==> src/rtl/io_uart_tx_if.sv <==
// Bus-side handshake between the memory controller's I/O slot and the UART peripheral.
interface io_uart_tx_if;
    logic [3:0] io_addr;
    logic [7:0] io_wdata;
    logic [7:0] io_rdata;
    logic       io_we;
    logic       io_oe;
    logic       io_sel;

    modport master (
        output io_addr, io_wdata, io_we, io_oe, io_sel,
        input  io_rdata
    );

    modport slave (
        input  io_addr, io_wdata, io_we, io_oe, io_sel,
        output io_rdata
    );
endinterface

==> src/rtl/io_uart_tx.sv <==
// Memory-mapped UART transmitter: TX FIFO, status/control registers, switch readback,
// one-cycle registered reads and an edge-detected write strobe.
module io_uart_tx #(
    parameter int unsigned CLK_DIV    = 234,
    parameter int unsigned FIFO_DEPTH = 4
) (
    input  logic              clk,
    input  logic              rst,
    io_uart_tx_if.slave       bus,
    input  logic [3:0]        switches,
    output logic              uart_tx,
    output logic              tx_busy,
    output logic              irq
);
    localparam int unsigned AW    = $clog2(FIFO_DEPTH);
    localparam int unsigned PW    = AW + 1;
    localparam int unsigned CNT_W = 16;
    localparam logic [CNT_W-1:0] BIT_LAST = CNT_W'(CLK_DIV - 1);

    localparam logic [3:0] A_TXDATA = 4'h0;
    localparam logic [3:0] A_STATUS = 4'h1;
    localparam logic [3:0] A_CTRL   = 4'h2;
    localparam logic [3:0] A_SWITCH = 4'h3;

    typedef enum logic [1:0] {IDLE, START, DATA, STOP} state_t;

    state_t           state, state_n;
    logic [CNT_W-1:0] cnt, cnt_n;
    logic [2:0]       idx, idx_n;
    logic [7:0]       shift, shift_n;
    logic             tx_n, busy_n;

    logic [7:0]       mem [FIFO_DEPTH];
    logic [PW-1:0]    wr_ptr, rd_ptr;
    logic             fifo_empty, fifo_full;
    logic             push, push_ok, pop;

    logic             we_prev, oe_prev;
    logic             wr_stb, rd_stb;
    logic             overflow, irq_en;
    logic [7:0]       rdata, rd_mux;

    // Bus strobes: one action per assertion of a held write or read
    assign wr_stb  = bus.io_sel & bus.io_we & ~we_prev;
    assign rd_stb  = bus.io_sel & bus.io_oe & ~oe_prev;
    assign push    = wr_stb && (bus.io_addr == A_TXDATA);
    assign push_ok = push && (!fifo_full || pop);

    assign fifo_empty = (wr_ptr == rd_ptr);
    assign fifo_full  = (wr_ptr[AW] != rd_ptr[AW]) && (wr_ptr[AW-1:0] == rd_ptr[AW-1:0]);

    assign bus.io_rdata = rdata;

    always_comb begin
        rd_mux = 8'h00;
        case (bus.io_addr)
            A_STATUS: rd_mux = {3'b000, overflow, irq_en, tx_busy, fifo_full, fifo_empty};
            A_CTRL:   rd_mux = {7'b0000000, irq_en};
            A_SWITCH: rd_mux = {4'h0, switches};
            default:  rd_mux = 8'h00;
        endcase
    end

    // Register file, FIFO pointers and interrupt
    always_ff @(posedge clk or posedge rst) begin
        if (rst) begin
            we_prev  <= 1'b0;
            oe_prev  <= 1'b0;
            wr_ptr   <= '0;
            rd_ptr   <= '0;
            overflow <= 1'b0;
            irq_en   <= 1'b0;
            rdata    <= 8'h00;
            irq      <= 1'b0;
        end else begin
            we_prev <= bus.io_sel & bus.io_we;
            oe_prev <= bus.io_sel & bus.io_oe;
            if (push_ok)
                wr_ptr <= wr_ptr + PW'(1);
            if (pop)
                rd_ptr <= rd_ptr + PW'(1);
            // A drop in the same cycle as a status read keeps the flag set
            if (push && !push_ok)
                overflow <= 1'b1;
            else if (rd_stb && (bus.io_addr == A_STATUS))
                overflow <= 1'b0;
            if (wr_stb && (bus.io_addr == A_CTRL))
                irq_en <= bus.io_wdata[0];
            if (bus.io_sel && bus.io_oe)
                rdata <= rd_mux;
            irq <= irq_en & fifo_empty & ~tx_busy;
        end
    end

    always_ff @(posedge clk) begin
        if (push_ok)
            mem[wr_ptr[AW-1:0]] <= bus.io_wdata;
    end

    // TX FSM state register
    always_ff @(posedge clk or posedge rst) begin
        if (rst) begin
            state   <= IDLE;
            cnt     <= '0;
            idx     <= 3'd0;
            shift   <= 8'h00;
            uart_tx <= 1'b1;
            tx_busy <= 1'b0;
        end else begin
            state   <= state_n;
            cnt     <= cnt_n;
            idx     <= idx_n;
            shift   <= shift_n;
            uart_tx <= tx_n;
            tx_busy <= busy_n;
        end
    end

    // TX FSM next state; the line level is derived from the next state so it is registered
    always_comb begin
        state_n = state;
        cnt_n   = cnt;
        idx_n   = idx;
        shift_n = shift;
        pop     = 1'b0;
        case (state)
            IDLE: begin
                if (!fifo_empty) begin
                    pop     = 1'b1;
                    shift_n = mem[rd_ptr[AW-1:0]];
                    cnt_n   = BIT_LAST;
                    state_n = START;
                end
            end
            START: begin
                if (cnt == '0) begin
                    cnt_n   = BIT_LAST;
                    idx_n   = 3'd0;
                    state_n = DATA;
                end else begin
                    cnt_n = cnt - CNT_W'(1);
                end
            end
            DATA: begin
                if (cnt == '0) begin
                    cnt_n = BIT_LAST;
                    if (idx == 3'd7) begin
                        state_n = STOP;
                    end else begin
                        idx_n   = idx + 3'd1;
                        shift_n = shift >> 1;
                    end
                end else begin
                    cnt_n = cnt - CNT_W'(1);
                end
            end
            STOP: begin
                if (cnt == '0)
                    state_n = IDLE;
                else
                    cnt_n = cnt - CNT_W'(1);
            end
            default: state_n = IDLE;
        endcase

        tx_n = 1'b1;
        if (state_n == START)
            tx_n = 1'b0;
        else if (state_n == DATA)
            tx_n = shift_n[0];
        busy_n = (state_n != IDLE);
    end
endmodule
==> src/flat_wrapper.sv <==
// flat-port wrapper written by rule: the top's interface ports become plain ports
module io_uart_tx_flat 
#(
    parameter int unsigned CLK_DIV    = 234,
    parameter int unsigned FIFO_DEPTH = 4
)
  (clk, rst, switches, uart_tx, tx_busy, irq, bus_io_addr, bus_io_wdata, bus_io_we, bus_io_oe, bus_io_sel, bus_io_rdata);
  io_uart_tx_if bus_i ();
  input  logic clk;
  input  logic rst;
  input  logic [3:0] switches;
  output logic uart_tx;
  output logic tx_busy;
  output logic irq;
  input wire logic [$bits(bus_i.io_addr)-1:0] bus_io_addr;
  input wire logic [$bits(bus_i.io_wdata)-1:0] bus_io_wdata;
  input wire logic [$bits(bus_i.io_we)-1:0] bus_io_we;
  input wire logic [$bits(bus_i.io_oe)-1:0] bus_io_oe;
  input wire logic [$bits(bus_i.io_sel)-1:0] bus_io_sel;
  output wire logic [$bits(bus_i.io_rdata)-1:0] bus_io_rdata;
  assign bus_i.io_addr = bus_io_addr;
  assign bus_i.io_wdata = bus_io_wdata;
  assign bus_i.io_we = bus_io_we;
  assign bus_i.io_oe = bus_io_oe;
  assign bus_i.io_sel = bus_io_sel;
  assign bus_io_rdata = bus_i.io_rdata;
  io_uart_tx #(.CLK_DIV(CLK_DIV), .FIFO_DEPTH(FIFO_DEPTH)) u_core (.clk(clk), .rst(rst), .bus(bus_i), .switches(switches), .uart_tx(uart_tx), .tx_busy(tx_busy), .irq(irq));
endmodule
==> config.mk <==
export PLATFORM = asap7
export DESIGN_NAME = io_uart_tx_flat
export DESIGN_NICKNAME = d
export VERILOG_FILES = /design/src/rtl/io_uart_tx_if.sv /design/src/rtl/io_uart_tx.sv /design/src/flat_wrapper.sv
export SDC_FILE = /design/constraint.sdc
export NUM_CORES = 1
export LEC_CHECK = 0
export BUFFER_PORTS_ARGS = -buffer_cell BUFx2_ASAP7_75t_R
export CAP_MARGIN = 20
export CORE_MARGIN = 1.2
export CORE_UTILIZATION = 61
export CORNER = BC
export DETAILED_ROUTE_END_ITERATION = 10
export PLACE_DENSITY = 0.82
export SLEW_MARGIN = 30
export SYNTH_ARGS = -nofsm -noshare
export SYNTH_HDL_FRONTEND = slang
export SYNTH_SLANG_ARGS = --single-unit
==> constraint.sdc <==
# times in ps, capacitances in fF
create_clock -name clk -period 270 [get_ports clk]
set_clock_uncertainty 10 [all_clocks]
set_input_delay 40.5 -clock clk [delete_from_list [all_inputs] [get_ports clk]]
set_output_delay 40.5 -clock clk [all_outputs]
set_load 1 [all_outputs]
**Word-level counts from Yosys, hierarchy flattened**

Memories as Yosys holds them, arrays and structs flattened.
Cells that the tools add are included.
W data, S select, Z words.

- $add $sub $neg: 4
- Equality and inequality tests: 17
- Mux-type cells: 27
- Bitwise gates (word level): 9
- Reduce and logical (&&, ||, !) cells: 21

Operators with widths:

| kind | count |
|---|---|
| $mux W16 | 3 |
| $pmux W16 S3 | 1 |
| $mux W8 | 3 |
| $logic_not A16 Y1 | 1 |
| $pmux W8 S2 | 1 |
| $sub A16 B1 Y16 const B | 1 |
| $pmux W5 S3 | 1 |
| $mux W2 | 5 |
| $add A3 B1 Y3 const B | 3 |
| $mux W3 | 3 |
| $eq A4 B2 Y1 const B | 2 |
| $mux W1 | 8 |
| $pmux W2 S4 | 1 |
| $reduce_and A4 Y1 | 2 |
| $reduce_bool A2 Y1 | 4 |
| $logic_and A1 B1 Y1 | 7 |
| $and A1 B1 Y1 | 6 |
| $eq A2 B2 Y1 const B | 3 |
| $ne A2 B2 Y1 const B | 3 |
| $pmux W3 S2 | 1 |
| $eq A2 B1 Y1 const B | 2 |
| $eq A4 B1 Y1 const B | 1 |
| $logic_not A4 Y1 | 1 |
| $ne A2 B1 Y1 const B | 2 |
| other kinds (10) | 13 |

- Bits in registers: 50
- RAM bits: 32
- Output and inout bits: 11
- Logic and storage cells: 94
- Memories kept: 1

Memory list:

| memory | depth | width | rd ports | clocked after memory_dff | write ports | line | RTL |
|---|---|---|---|---|---|---|---|
| u_core.mem | 4 | 8 | 1 | 0 | 1 | io_uart_tx.sv:33 | `logic [7:0] mem [FIFO_DEPTH];` |

**Depth between registers and ports, before layout**

Gate-level depths: netlist of run 1.

- Depth in word-level cells: 8
- Depth in mapped cells: 8
- Depth with buffers taken out: 6

**Worst setup path after synthesis of run 1**

Ideal clock, no wire load.

- Kind: register to register
- Start point: reg u_core.wr_ptr[0]
- End point: mem u_core.mem[2][5]
- Arrival: 191.5 ps
- Data required time: 245.0 ps
- Slack: 53.5 ps
- Stages on the path, launching flop included: 9
- Path buffers: 3
- Path through: DFFASRHQNx1 BUFx6f XNOR2x2 AND4x2 OR4x2 BUFx6f BUFx12f NAND2x1 OA21x2

- Cells in the longest elaborated chain, start to end: 7
- Elaborated cells on any way between the ends: 10

Ends and longest elaborated chain:

| item | line | RTL |
|---|---|---|
| start, declared | io_uart_tx.sv:34 | `logic [PW-1:0] wr_ptr, rd_ptr;` |
| start signal, assigned | io_uart_tx.sv:79 | `wr_ptr <= wr_ptr + PW'(1);` |
| $eq A3 B3 Y1 / $eq A2 B2 Y1 (equally long branches) | io_uart_tx.sv:49, io_uart_tx.sv:50 |  |
| $mux W1 / $logic_and A1 B1 Y1 (equally long branches) | io_uart_tx.sv:128, io_uart_tx.sv:50 |  |
| $mux W1 / $logic_not A1 Y1 (equally long branches) | io_uart_tx.sv:126, io_uart_tx.sv:47 |  |
| $logic_or A1 B1 Y1 | io_uart_tx.sv:47 | `assign push_ok = push && (!fifo_full \|\| pop);` |
| $logic_and A1 B1 Y1 | io_uart_tx.sv:47 |  |
| $mux W1 | io_uart_tx.sv:96 | `if (push_ok)` |
| $mux W1 (implied by the code) | io_uart_tx.sv:97 | `mem[wr_ptr[AW-1:0]] <= bus.io_wdata;` |
| end, declared | io_uart_tx.sv:33 |  |

Several ways; a longest one is shown, not always the timed one.

**Worst setup path after layout of run 1**

- Start point: reg u_core.cnt[1]
- End point: reg u_core.cnt[8]

- Cells in the longest elaborated chain, start to end: 3
- Elaborated cells on any way between the ends: 7

Ends and longest elaborated chain:

| item | line | RTL |
|---|---|---|
| start, declared | io_uart_tx.sv:28 | `logic [CNT_W-1:0] cnt, cnt_n;` |
| start signal, assigned | io_uart_tx.sv:111 | `cnt <= cnt_n;` |
| $sub A16 B1 Y16 / $logic_not A16 Y1 (equally long branches) | - |  |
| $mux W16 (tied with other cells) | io_uart_tx.sv:136, io_uart_tx.sv:145 |  |
| $pmux W16 S3 / $reduce_and A2 Y1 (equally long branches) | - |  |

Several ways; a longest one is shown, not always the timed one. The select of a mux whose other input is x is not followed.
A chain may end at the register's enable or synchronous reset.

==> metrics, run 1 <==
dpl hpwl 738.7 um; Synth top area share 0.2838; synth top area cells DFFASRHQNx1, DFFHQNx1, OA21x2; status finished clean; Setup violations, final 0; CTS Sinks 79; placed cell count 567; Hold Crit Class primary input to flop; Tcrit/Tclk final 0.8711; global-route wire length before repair 1707 um; fin. max-slew vios 0; #FFs+latches synth 79; Synth Warn # 1; CTS Buffer Depth 2; Fin. Hold Viols 0; overall global routing resource usage 0.08002; Max-slew headroom 0.6766; Reg clk slew, reported paths 30 ps; Final ANT Viol Nets 0; GRT Residual Overflow 0; Antenna diodes 0; asr flop ratio synth 0.5949; area share of and/or/nand/nor cells after synthesis 0.2092; initial core utilization 0.6223; clock latency on the worst-skew pair 50 ps; leakage power 43.18 nW; CTS tree built; Final GP Congestion 0.5465; CP Launch Type flop; Via-to-Cell Ratio 6.913; commonest non-fill, non-tap cell in the layout INVx1; io pins 32; setup_tns 0 ps; Fmax 4252 MHz; NumNets Final 537; CP bufs+invs 0; Die Width 12.54 um; DIE AREA 157.4 um2; Req. time, crit path 307 ps; crit path capture type flop; row cnt 37; vias in the first global route 3,753; Synth area leader DFFASRHQNx1; Final Critical Period 235.2 ps; top_reg_cell synth DFFASRHQNx1; 1st-pass router iterations 4; crit path cell chain AND4x1 -> AND2x4 -> OA211x2 -> NOR2x1 -> OA211x2; syn_area_per_cell 0.1447 um2; drt wl/cell 1.713 um; main combinational cell family by area after synthesis compound AO/OA/AOI/OAI gates; H-tree depth 3; largest net degree at the start of global routing 35; crit path kind flop to flop; number of library cell types mapped by synthesis 47; RSZ-0062 raised after global routing no; Adder-Cell Fraction of Synth Area 0; initial DRC count 156; Maximum Capacitance Violations 0; most frequent cells in the layout INVx1, NAND2x1, OA21x2; Slowest-stage cell, CP DFFASRHQNx1; XOR/XNOR Fraction of Synth Area 0.03089; port bufs 28; Seq/Total Area, Yosys 0.4324; Pwr Density 11,890 nW/um2; Layout fillers 506; Crit path max-delay family simple AND/OR/NAND/NOR gates; cells after synthesis 434; post-synthesis compound-gate area fraction 0.2306; Via Count 4,113; root buffer cell BUFx2; Netlist Area Pre-Place 62.78 um2; Peak VDD IR 0.006146 V; Slowest Stage Delay on Critical Path 54 ps; Placeable Area 100.9 um2; Arrival @ worst endpoint 272 ps; area delta synth->final 11.31%; Worst-Margin Slew 103.5 ps; TritonCTS Buffers 9; Die H 12.54 um; total wire length 1019 um; final std cells w/o fill 595; layout cell share with drive strength beyond 1 0.3743; most used cell, CP OA211x2; DRC Markers 0; CP max FO 15
## per-stage QoR
stage	worst slack, ps	total power, mW	hold slack [ps]	util	cell area, um2
after detailed placement	35.76	0.4466	28.39	0.6596	66.54
after global routing	29.23	0.8504	0.6565	0.6927	69.88
after CTS	36.57	0.8342	2.430	0.6920	69.81
after floorplan	53.50	0.4301	26.79	-	64.88
after global placement	38.42	0.4458	27.89	0.6596	66.54
final	34.80	0.8308	4.286	0.6927	69.88
## flip-flops by register name (all words and copies together), names as in the netlist, 2 cells and up
| register | cells |
|---|---|
| u_core.rd_ptr | 3 |
| u_core.bus.io_rdata | 5 |
| u_core.state | 2 |
| u_core.mem | 32 |
| u_core.wr_ptr | 3 |
| u_core.idx | 3 |
| u_core.shift | 8 |
| u_core.cnt | 16 |
## kinds of logic (layout without fill, tap and decap cells)
family | count (synthesis) | in the layout
AND/OR/NAND/NOR | 136 | 136
AO/OA/AOI/OAI | 120 | 120
buffers and inverters | 85 | 124
flip-flops | 79 | 79
XOR/XNOR | 12 | 12
other | 2 | 50
## synth_stat cells, types with 7 or more instances
library cell / instances
INVx1: 59
NAND2x1: 55
OA21x2: 55
DFFASRHQNx1: 47
DFFHQNx1: 32
OA211x2: 19
AND2x2: 14
AND3x1: 14
OR3x1: 11
BUFx2: 10
BUFx6f: 9
OAI21x1: 9
AND4x1: 8
AO21x1: 7
AOI21x1: 7
OR5x1: 7
## where the power goes
group / switching (mW) / total [mW] / internal [mW]
sequential: 0.00512 / 0.378 / 0.373
clock: 0.168 / 0.394 / 0.226
combinational: 0.0324 / 0.0591 / 0.0267
total: 0.206 / 0.831 / 0.625
## worst register-to-register path, delay by kind of cell, from the launching register on
family | cells | stage delay, ps
simple gates | 3 | 99
flops | 1 | 54
compound gates | 2 | 69
## metal layers
metal,GRT usage,wire (um),vias up,part of all wire
M1,-,-,1600,-
M2,0.1772,379,2260,0.37
M3,0.1646,528,215,0.52
M4,0.01975,77,38,0.076
M5,0.02848,34,0,0.033
M6,0,0,0,0
M7,0,0,-,0
## path summary, 6_finish.rpt
path	from	endpoint	slack, ps	cells after the start
worst max-delay path	u_core.cnt[1]	u_core.cnt[8]	35	5
worst min-delay path	switches[2]	u_core.bus.io_rdata[2]	4	3
worst max register to register	u_core.cnt[1]	u_core.cnt[8]	35	5
worst min register to register	u_core.bus.io_rdata[4]	u_core.bus.io_rdata[4]	28	1
max in group asynchronous	rst	u_core.shift[3]	176	4
min in group asynchronous	rst	u_core.cnt[15]	9	3
## area by class of cell
type	count	area (um2)	share of cell area
Timing Repair Buffer	48	3.674	0.05258
Tap cell	74	2.158	0.03088
Clock buffer	13	2.202	0.03150
Multi-Input combinational cell	268	29.55	0.4229
Sequential cell	79	27.15	0.3885
Inverter	60	2.697	0.03860
Tie cell	50	2.187	0.03130
Clock inverter	3	0.2624	0.003755
## repair_timing
action / 4_1_cts / 5_1_grt
hold endpoints to repair: 37 / 1
hold buffers: 11 / 1
resized for setup: 0 / 0
setup buffers: 0 / 0
No activity file was read; power rests on OpenSTA's default activity.
==> run 2: changes to the inputs <==
- CORE_UTILIZATION: 61 -> 55
- PLACE_DENSITY: 0.82 -> 0.78
- RECOVER_POWER: unset -> 50
- clock period: 270 -> 216 ps (I/O delays scaled with it)
==> metrics, run 2 (same netlist as run 1, synthesis figures left out) <==
Final ANT Viol Nets 0; sw power 0.2499 mW; Comb pwr share 0.075; commonest non-fill, non-tap cell in the layout INVx1; GRT Residual Overflow 0; crit path kind flop to flop; Peak VDD IR 0.008428 V; Die H 13.08 um; Arrival @ worst endpoint 235 ps; leakage power 47.32 nW; Hold Crit Class primary input to async pin; Top Usage Layer GRT M2; Worst-Margin Slew 97.22 ps; CTS Sinks 79; Layout fillers 565; fin. max-slew vios 0; Pwr Density 14,390 nW/um2; crit path capture type flop; Global Route M4 Usage 0.01746; Max-slew headroom 0.6962; Via Count 4,186; Via-to-Cell Ratio 6.644; M2 GRT Util 0.1698; Tcrit/Tclk final 0.9802; Antenna diodes 0; Placement Setup Slack -1.861 ps; CTS tree built; initial core utilization 0.5605; io pins 32; TritonCTS Buffers 9; Power Internal 0.7995 mW; RSZ-0062 raised after global routing yes; Reg clk slew, reported paths 18 ps; Clk pwr share 0.475; H-tree depth 3; total wire length 1031 um; Fmax 4723 MHz; status finished clean; overall global routing resource usage 0.07601; dpl hpwl 753.1 um; Req. time, crit path 240 ps; initial DRC count 123; clock latency on the worst-skew pair 48 ps; Final GP Congestion 0.5339; GRT M3 Usage 0.1582; max reg flops 32; global-route wire length before repair 1703 um; 1st-pass router iterations 4; Fin. Hold Viols 0; port bufs 28; post-route cell area 72.91 um2; Placeable Area 112.0 um2; most frequent cells in the layout INVx1, NAND2x1, OA21x2; final core occ 0.6509; root buffer cell BUFx4; largest net degree at the start of global routing 35; CP Launch Type flop; NumNets Final 568; area delta synth->final 16.14%; drt wl/cell 1.637 um; Final WS setup 4.266 ps; Flop pwr share 0.450; Die Width 13.08 um; Maximum Capacitance Violations 0; Setup violations, final 0; CTS Buffer Depth 2; DIE AREA 171.2 um2; area of placed instances 68.58 um2; CP max FO 34; layout cell share with drive strength beyond 1 0.4112; sw frac 0.2381; DRC Markers 0; row cnt 39; setup_tns 0 ps; vias in the first global route 3,807; Total Power 1.049 mW; Final Critical Period 211.7 ps
==> run 2: cell types whose count changed in the layout (fill, tap and decap cells not counted), sizes merged <==
cell | previous run | this run
BUF | 61 | 92
==> run 2: what timing repair did <==
item,4_1_cts,5_1_grt
hold endpoints to repair,48,1
pin swaps,0,3
gates resized for setup,1,2
setup endpoints to repair,2,9
setup buffers,1,6
hold buffers,15,1
==> run 2: per-stage QoR <==
stage	hold WS, ps	instances
after floorplan	23.88	482
after global routing	0.1712	630
final	1.345	630
after global placement	27.95	591
after detailed placement	28.11	591
after CTS	0.7438	623
==> run 2: final cells by class <==
type                    count  area, um2  share of cell area
clock buffers              13      2.304             0.03159
clock inverters             3     0.2187            0.002999
inverters                  60      2.697             0.03699
multi-input cells         268      29.61              0.4061
flip-flops and latches     79      27.15              0.3723
well taps                  78      2.274             0.03119
tie cells                  50      2.187             0.02999
repair buffers             79      6.474             0.08878
==> run 2: metal layers <==
metal / vias up / wire length, um
M7: - / 0
M5: 0 / 33
M2: 2324 / 393
M3: 165 / 543
M6: 0 / 0
M1: 1660 / -
M4: 37 / 61
==> run 2: critical path, cell delays in order, from the launching register on <==
cell and delay [ps]:
DFFASRHQNx1 49, BUFx3 19, BUFx6f 18, NAND2x1 17
OA211x2 22, OA21x2 18, AO211x2 19, OA21x2 16
==> run 2: path summary, 6_finish.rpt <==
| path | from | endpoint | slack, ps | depth (start not counted) |
|---|---|---|---|---|
| max | u_core.rd_ptr[1] | u_core.uart_tx | 4 | 7 |
| min | rst | u_core.cnt[8] | 1 | 3 |
| max reg2reg | u_core.rd_ptr[1] | u_core.uart_tx | 4 | 7 |
| min reg2reg | u_core.bus.io_rdata[4] | u_core.bus.io_rdata[4] | 28 | 1 |
| max in group asynchronous | rst | u_core.bus.io_rdata[4] | 115 | 4 |
| min in group clk | bus_io_wdata[7] | u_core.mem[0][7] | 3 | 3 |
==> run 2: power groups by stage <==
stage	Sequential, mW	Clock, mW	Combinational, mW
floorplan	0.489	0	0.0485
global placement	0.489	0	0.0721
detailed placement	0.489	0	0.0728
CTS	0.473	0.500	0.0790
global route	0.473	0.517	0.0831
finish	0.473	0.498	0.0789
==> run 3: changes to the inputs <==
- PLACE_DENSITY: 0.78 -> 0.8
- RECOVER_POWER: 50 -> unset
==> metrics, run 3 (same netlist as run 1, synthesis figures left out) <==
status finished clean; GRT Residual Overflow 0; Reg clk slew, reported paths 19 ps; CTS Buffer Depth 2; Peak VDD IR 0.005828 V; Worst Hold End u_core.we_prev; WL M2 389 um; area delta synth->final 14.98%; max reg flops 32; TritonCTS Buffers 9; Comb pwr share 0.090; overall global routing resource usage 0.07688; crit path kind flop to flop; Die Width 13.08 um; Maximum Capacitance Violations 0; NumNets Final 572; sw frac 0.2738; Final Critical Period 213.9 ps; Via-to-Cell Ratio 6.667; DRC Markers 0; Max-slew headroom 0.7146; Final GP Congestion 0.5419; Power Internal 0.6380 mW; Pwr Density 12,170 nW/um2; Slowest-stage cell, CP DFFASRHQNx1; 1st-pass router iterations 4; port bufs 28; post-route cell area 72.19 um2; Crit path max-delay family simple AND/OR/NAND/NOR gates; R2R Path End u_core.cnt[6]; Clk pwr share 0.372; Reg-to-Reg Start u_core.state[1]; io pins 32; H-tree depth 3; Setup violations, final 0; crit path capture type flop; fin. max-slew vios 0; Tcrit/Tclk final 0.9903; CTS Sinks 79; initial core utilization 0.5605; WHS Path Cells 3; Via Count 4,227; vias in the first global route 3,972; Hold Crit Class primary input to flop; Fmax 4675 MHz; Placeable Area 112.0 um2; initial DRC count 132; Req. time, crit path 240 ps; Antenna diodes 0; RSZ-0062 raised after global routing yes; Worst-Margin Slew 91.32 ps; Slowest Stage Delay on Critical Path 59 ps; largest net degree at the start of global routing 35; total wire length 1041 um; worst hold margin 3.063 ps; Layout fillers 556; DIE AREA 171.2 um2; WL M3 553 um; Flop pwr share 0.538; Final ANT Viol Nets 0; most frequent cells in the layout INVx1, NAND2x1, OA21x2; CP Launch Type flop; leakage power 46.53 nW; Worst Reg-to-Reg Cells 6; CP bufs+invs 1; sw power 0.2405 mW; crit path cell chain AND2x2 -> AND4x2 -> AO31x2 -> INVx6 -> NAND3x1 -> AO21x2; row cnt 39; root buffer cell BUFx4; layout cell share with drive strength beyond 1 0.4119; area of the multi-input gates 29.66 um2; clock latency on the worst-skew pair 47 ps; global-route wire length before repair 1733 um; Arrival @ worst endpoint 238 ps; wire length on M4 66 um; Hold Startpoint bus_io_sel; area of placed instances 69.05 um2; CTS tree built; Reg area 27.15 um2; CP max FO 10; Die H 13.08 um; Reg2Reg Setup Slack 2 ps; dpl hpwl 772.7 um; drt wl/cell 1.642 um; commonest non-fill, non-tap cell in the layout INVx1; setup_tns 0 ps; Fin. Hold Viols 0
run 3: what timing repair did:
| action | 4_1_cts | 5_1_grt |
|---|---|---|
| resized for setup | 0 | 2 |
| setup endpoints to repair | 0 | 19 |
| hold buffers | 15 | 0 |
| setup buffers | 0 | 5 |
| endpoints found under the hold margin | 47 | 0 |
run 3: stage by stage:
step | instances | power (mW) | worst slack (ps) | util
floorplan | 482 | 0.5376 | -0.4970 | -
global placement | 597 | 0.5603 | 3.298 | 0.6164
detailed placement | 597 | 0.5616 | 0.3459 | 0.6164
CTS | 628 | 0.8791 | 0.2741 | 0.6393
global route | 634 | 0.9010 | -1.473 | 0.6444
finish | 634 | 0.8786 | 2.091 | 0.6444
run 3: area by class of cell:
cell class,count,area share
sequential,79,0.3761
tap,78,0.03151
multi-input combinational,269,0.4108
inverter,60,0.03737
timing repair buffer,82,0.09352
clock buffer,12,0.01636
tie,50,0.03030
clock inverter,4,0.004040
run 3: worst reg2reg max path: cells and delay by family (launching register included):
family / cells / stage delay [ps]
AO/OA/AOI/OAI: 2 / 50
flip-flops: 1 / 59
buffers and inverters: 1 / 14
AND/OR/NAND/NOR: 3 / 68
run 3: worst max path at each step:
stage                           from          endpoint  slack, ps  depth (start not counted)
floorplan           u_core.wr_ptr[0]  u_core.mem[2][5]       -0.5                          8
global placement      bus_io_addr[3]  u_core.mem[1][4]          3                          6
detailed placement    bus_io_addr[3]  u_core.mem[1][6]        0.3                          6
CTS                  u_core.state[1]     u_core.cnt[6]        0.3                          6
global route         u_core.state[1]     u_core.cnt[6]         -1                          6
finish               u_core.state[1]     u_core.cnt[6]          2                          6
run 3: per-layer routing:
metal / part of all wire / global-route usage
M3: 0.53 / 0.1661
M2: 0.37 / 0.1660
M4: 0.063 / 0.01982
M5: 0.031 / 0.02140
M6: 0 / 0
M7: 0 / 0
run 3: power by group through the flow:
stage / Combinational (mW) / Sequential (mW) / Clock (mW)
6_report: 0.0792 / 0.473 / 0.327
5_1_grt: 0.0837 / 0.473 / 0.345
3_5_place_dp: 0.0727 / 0.489 / 0
3_3_place_gp: 0.0717 / 0.489 / 0
4_1_cts: 0.0788 / 0.473 / 0.327
2_1_floorplan: 0.0485 / 0.489 / 0
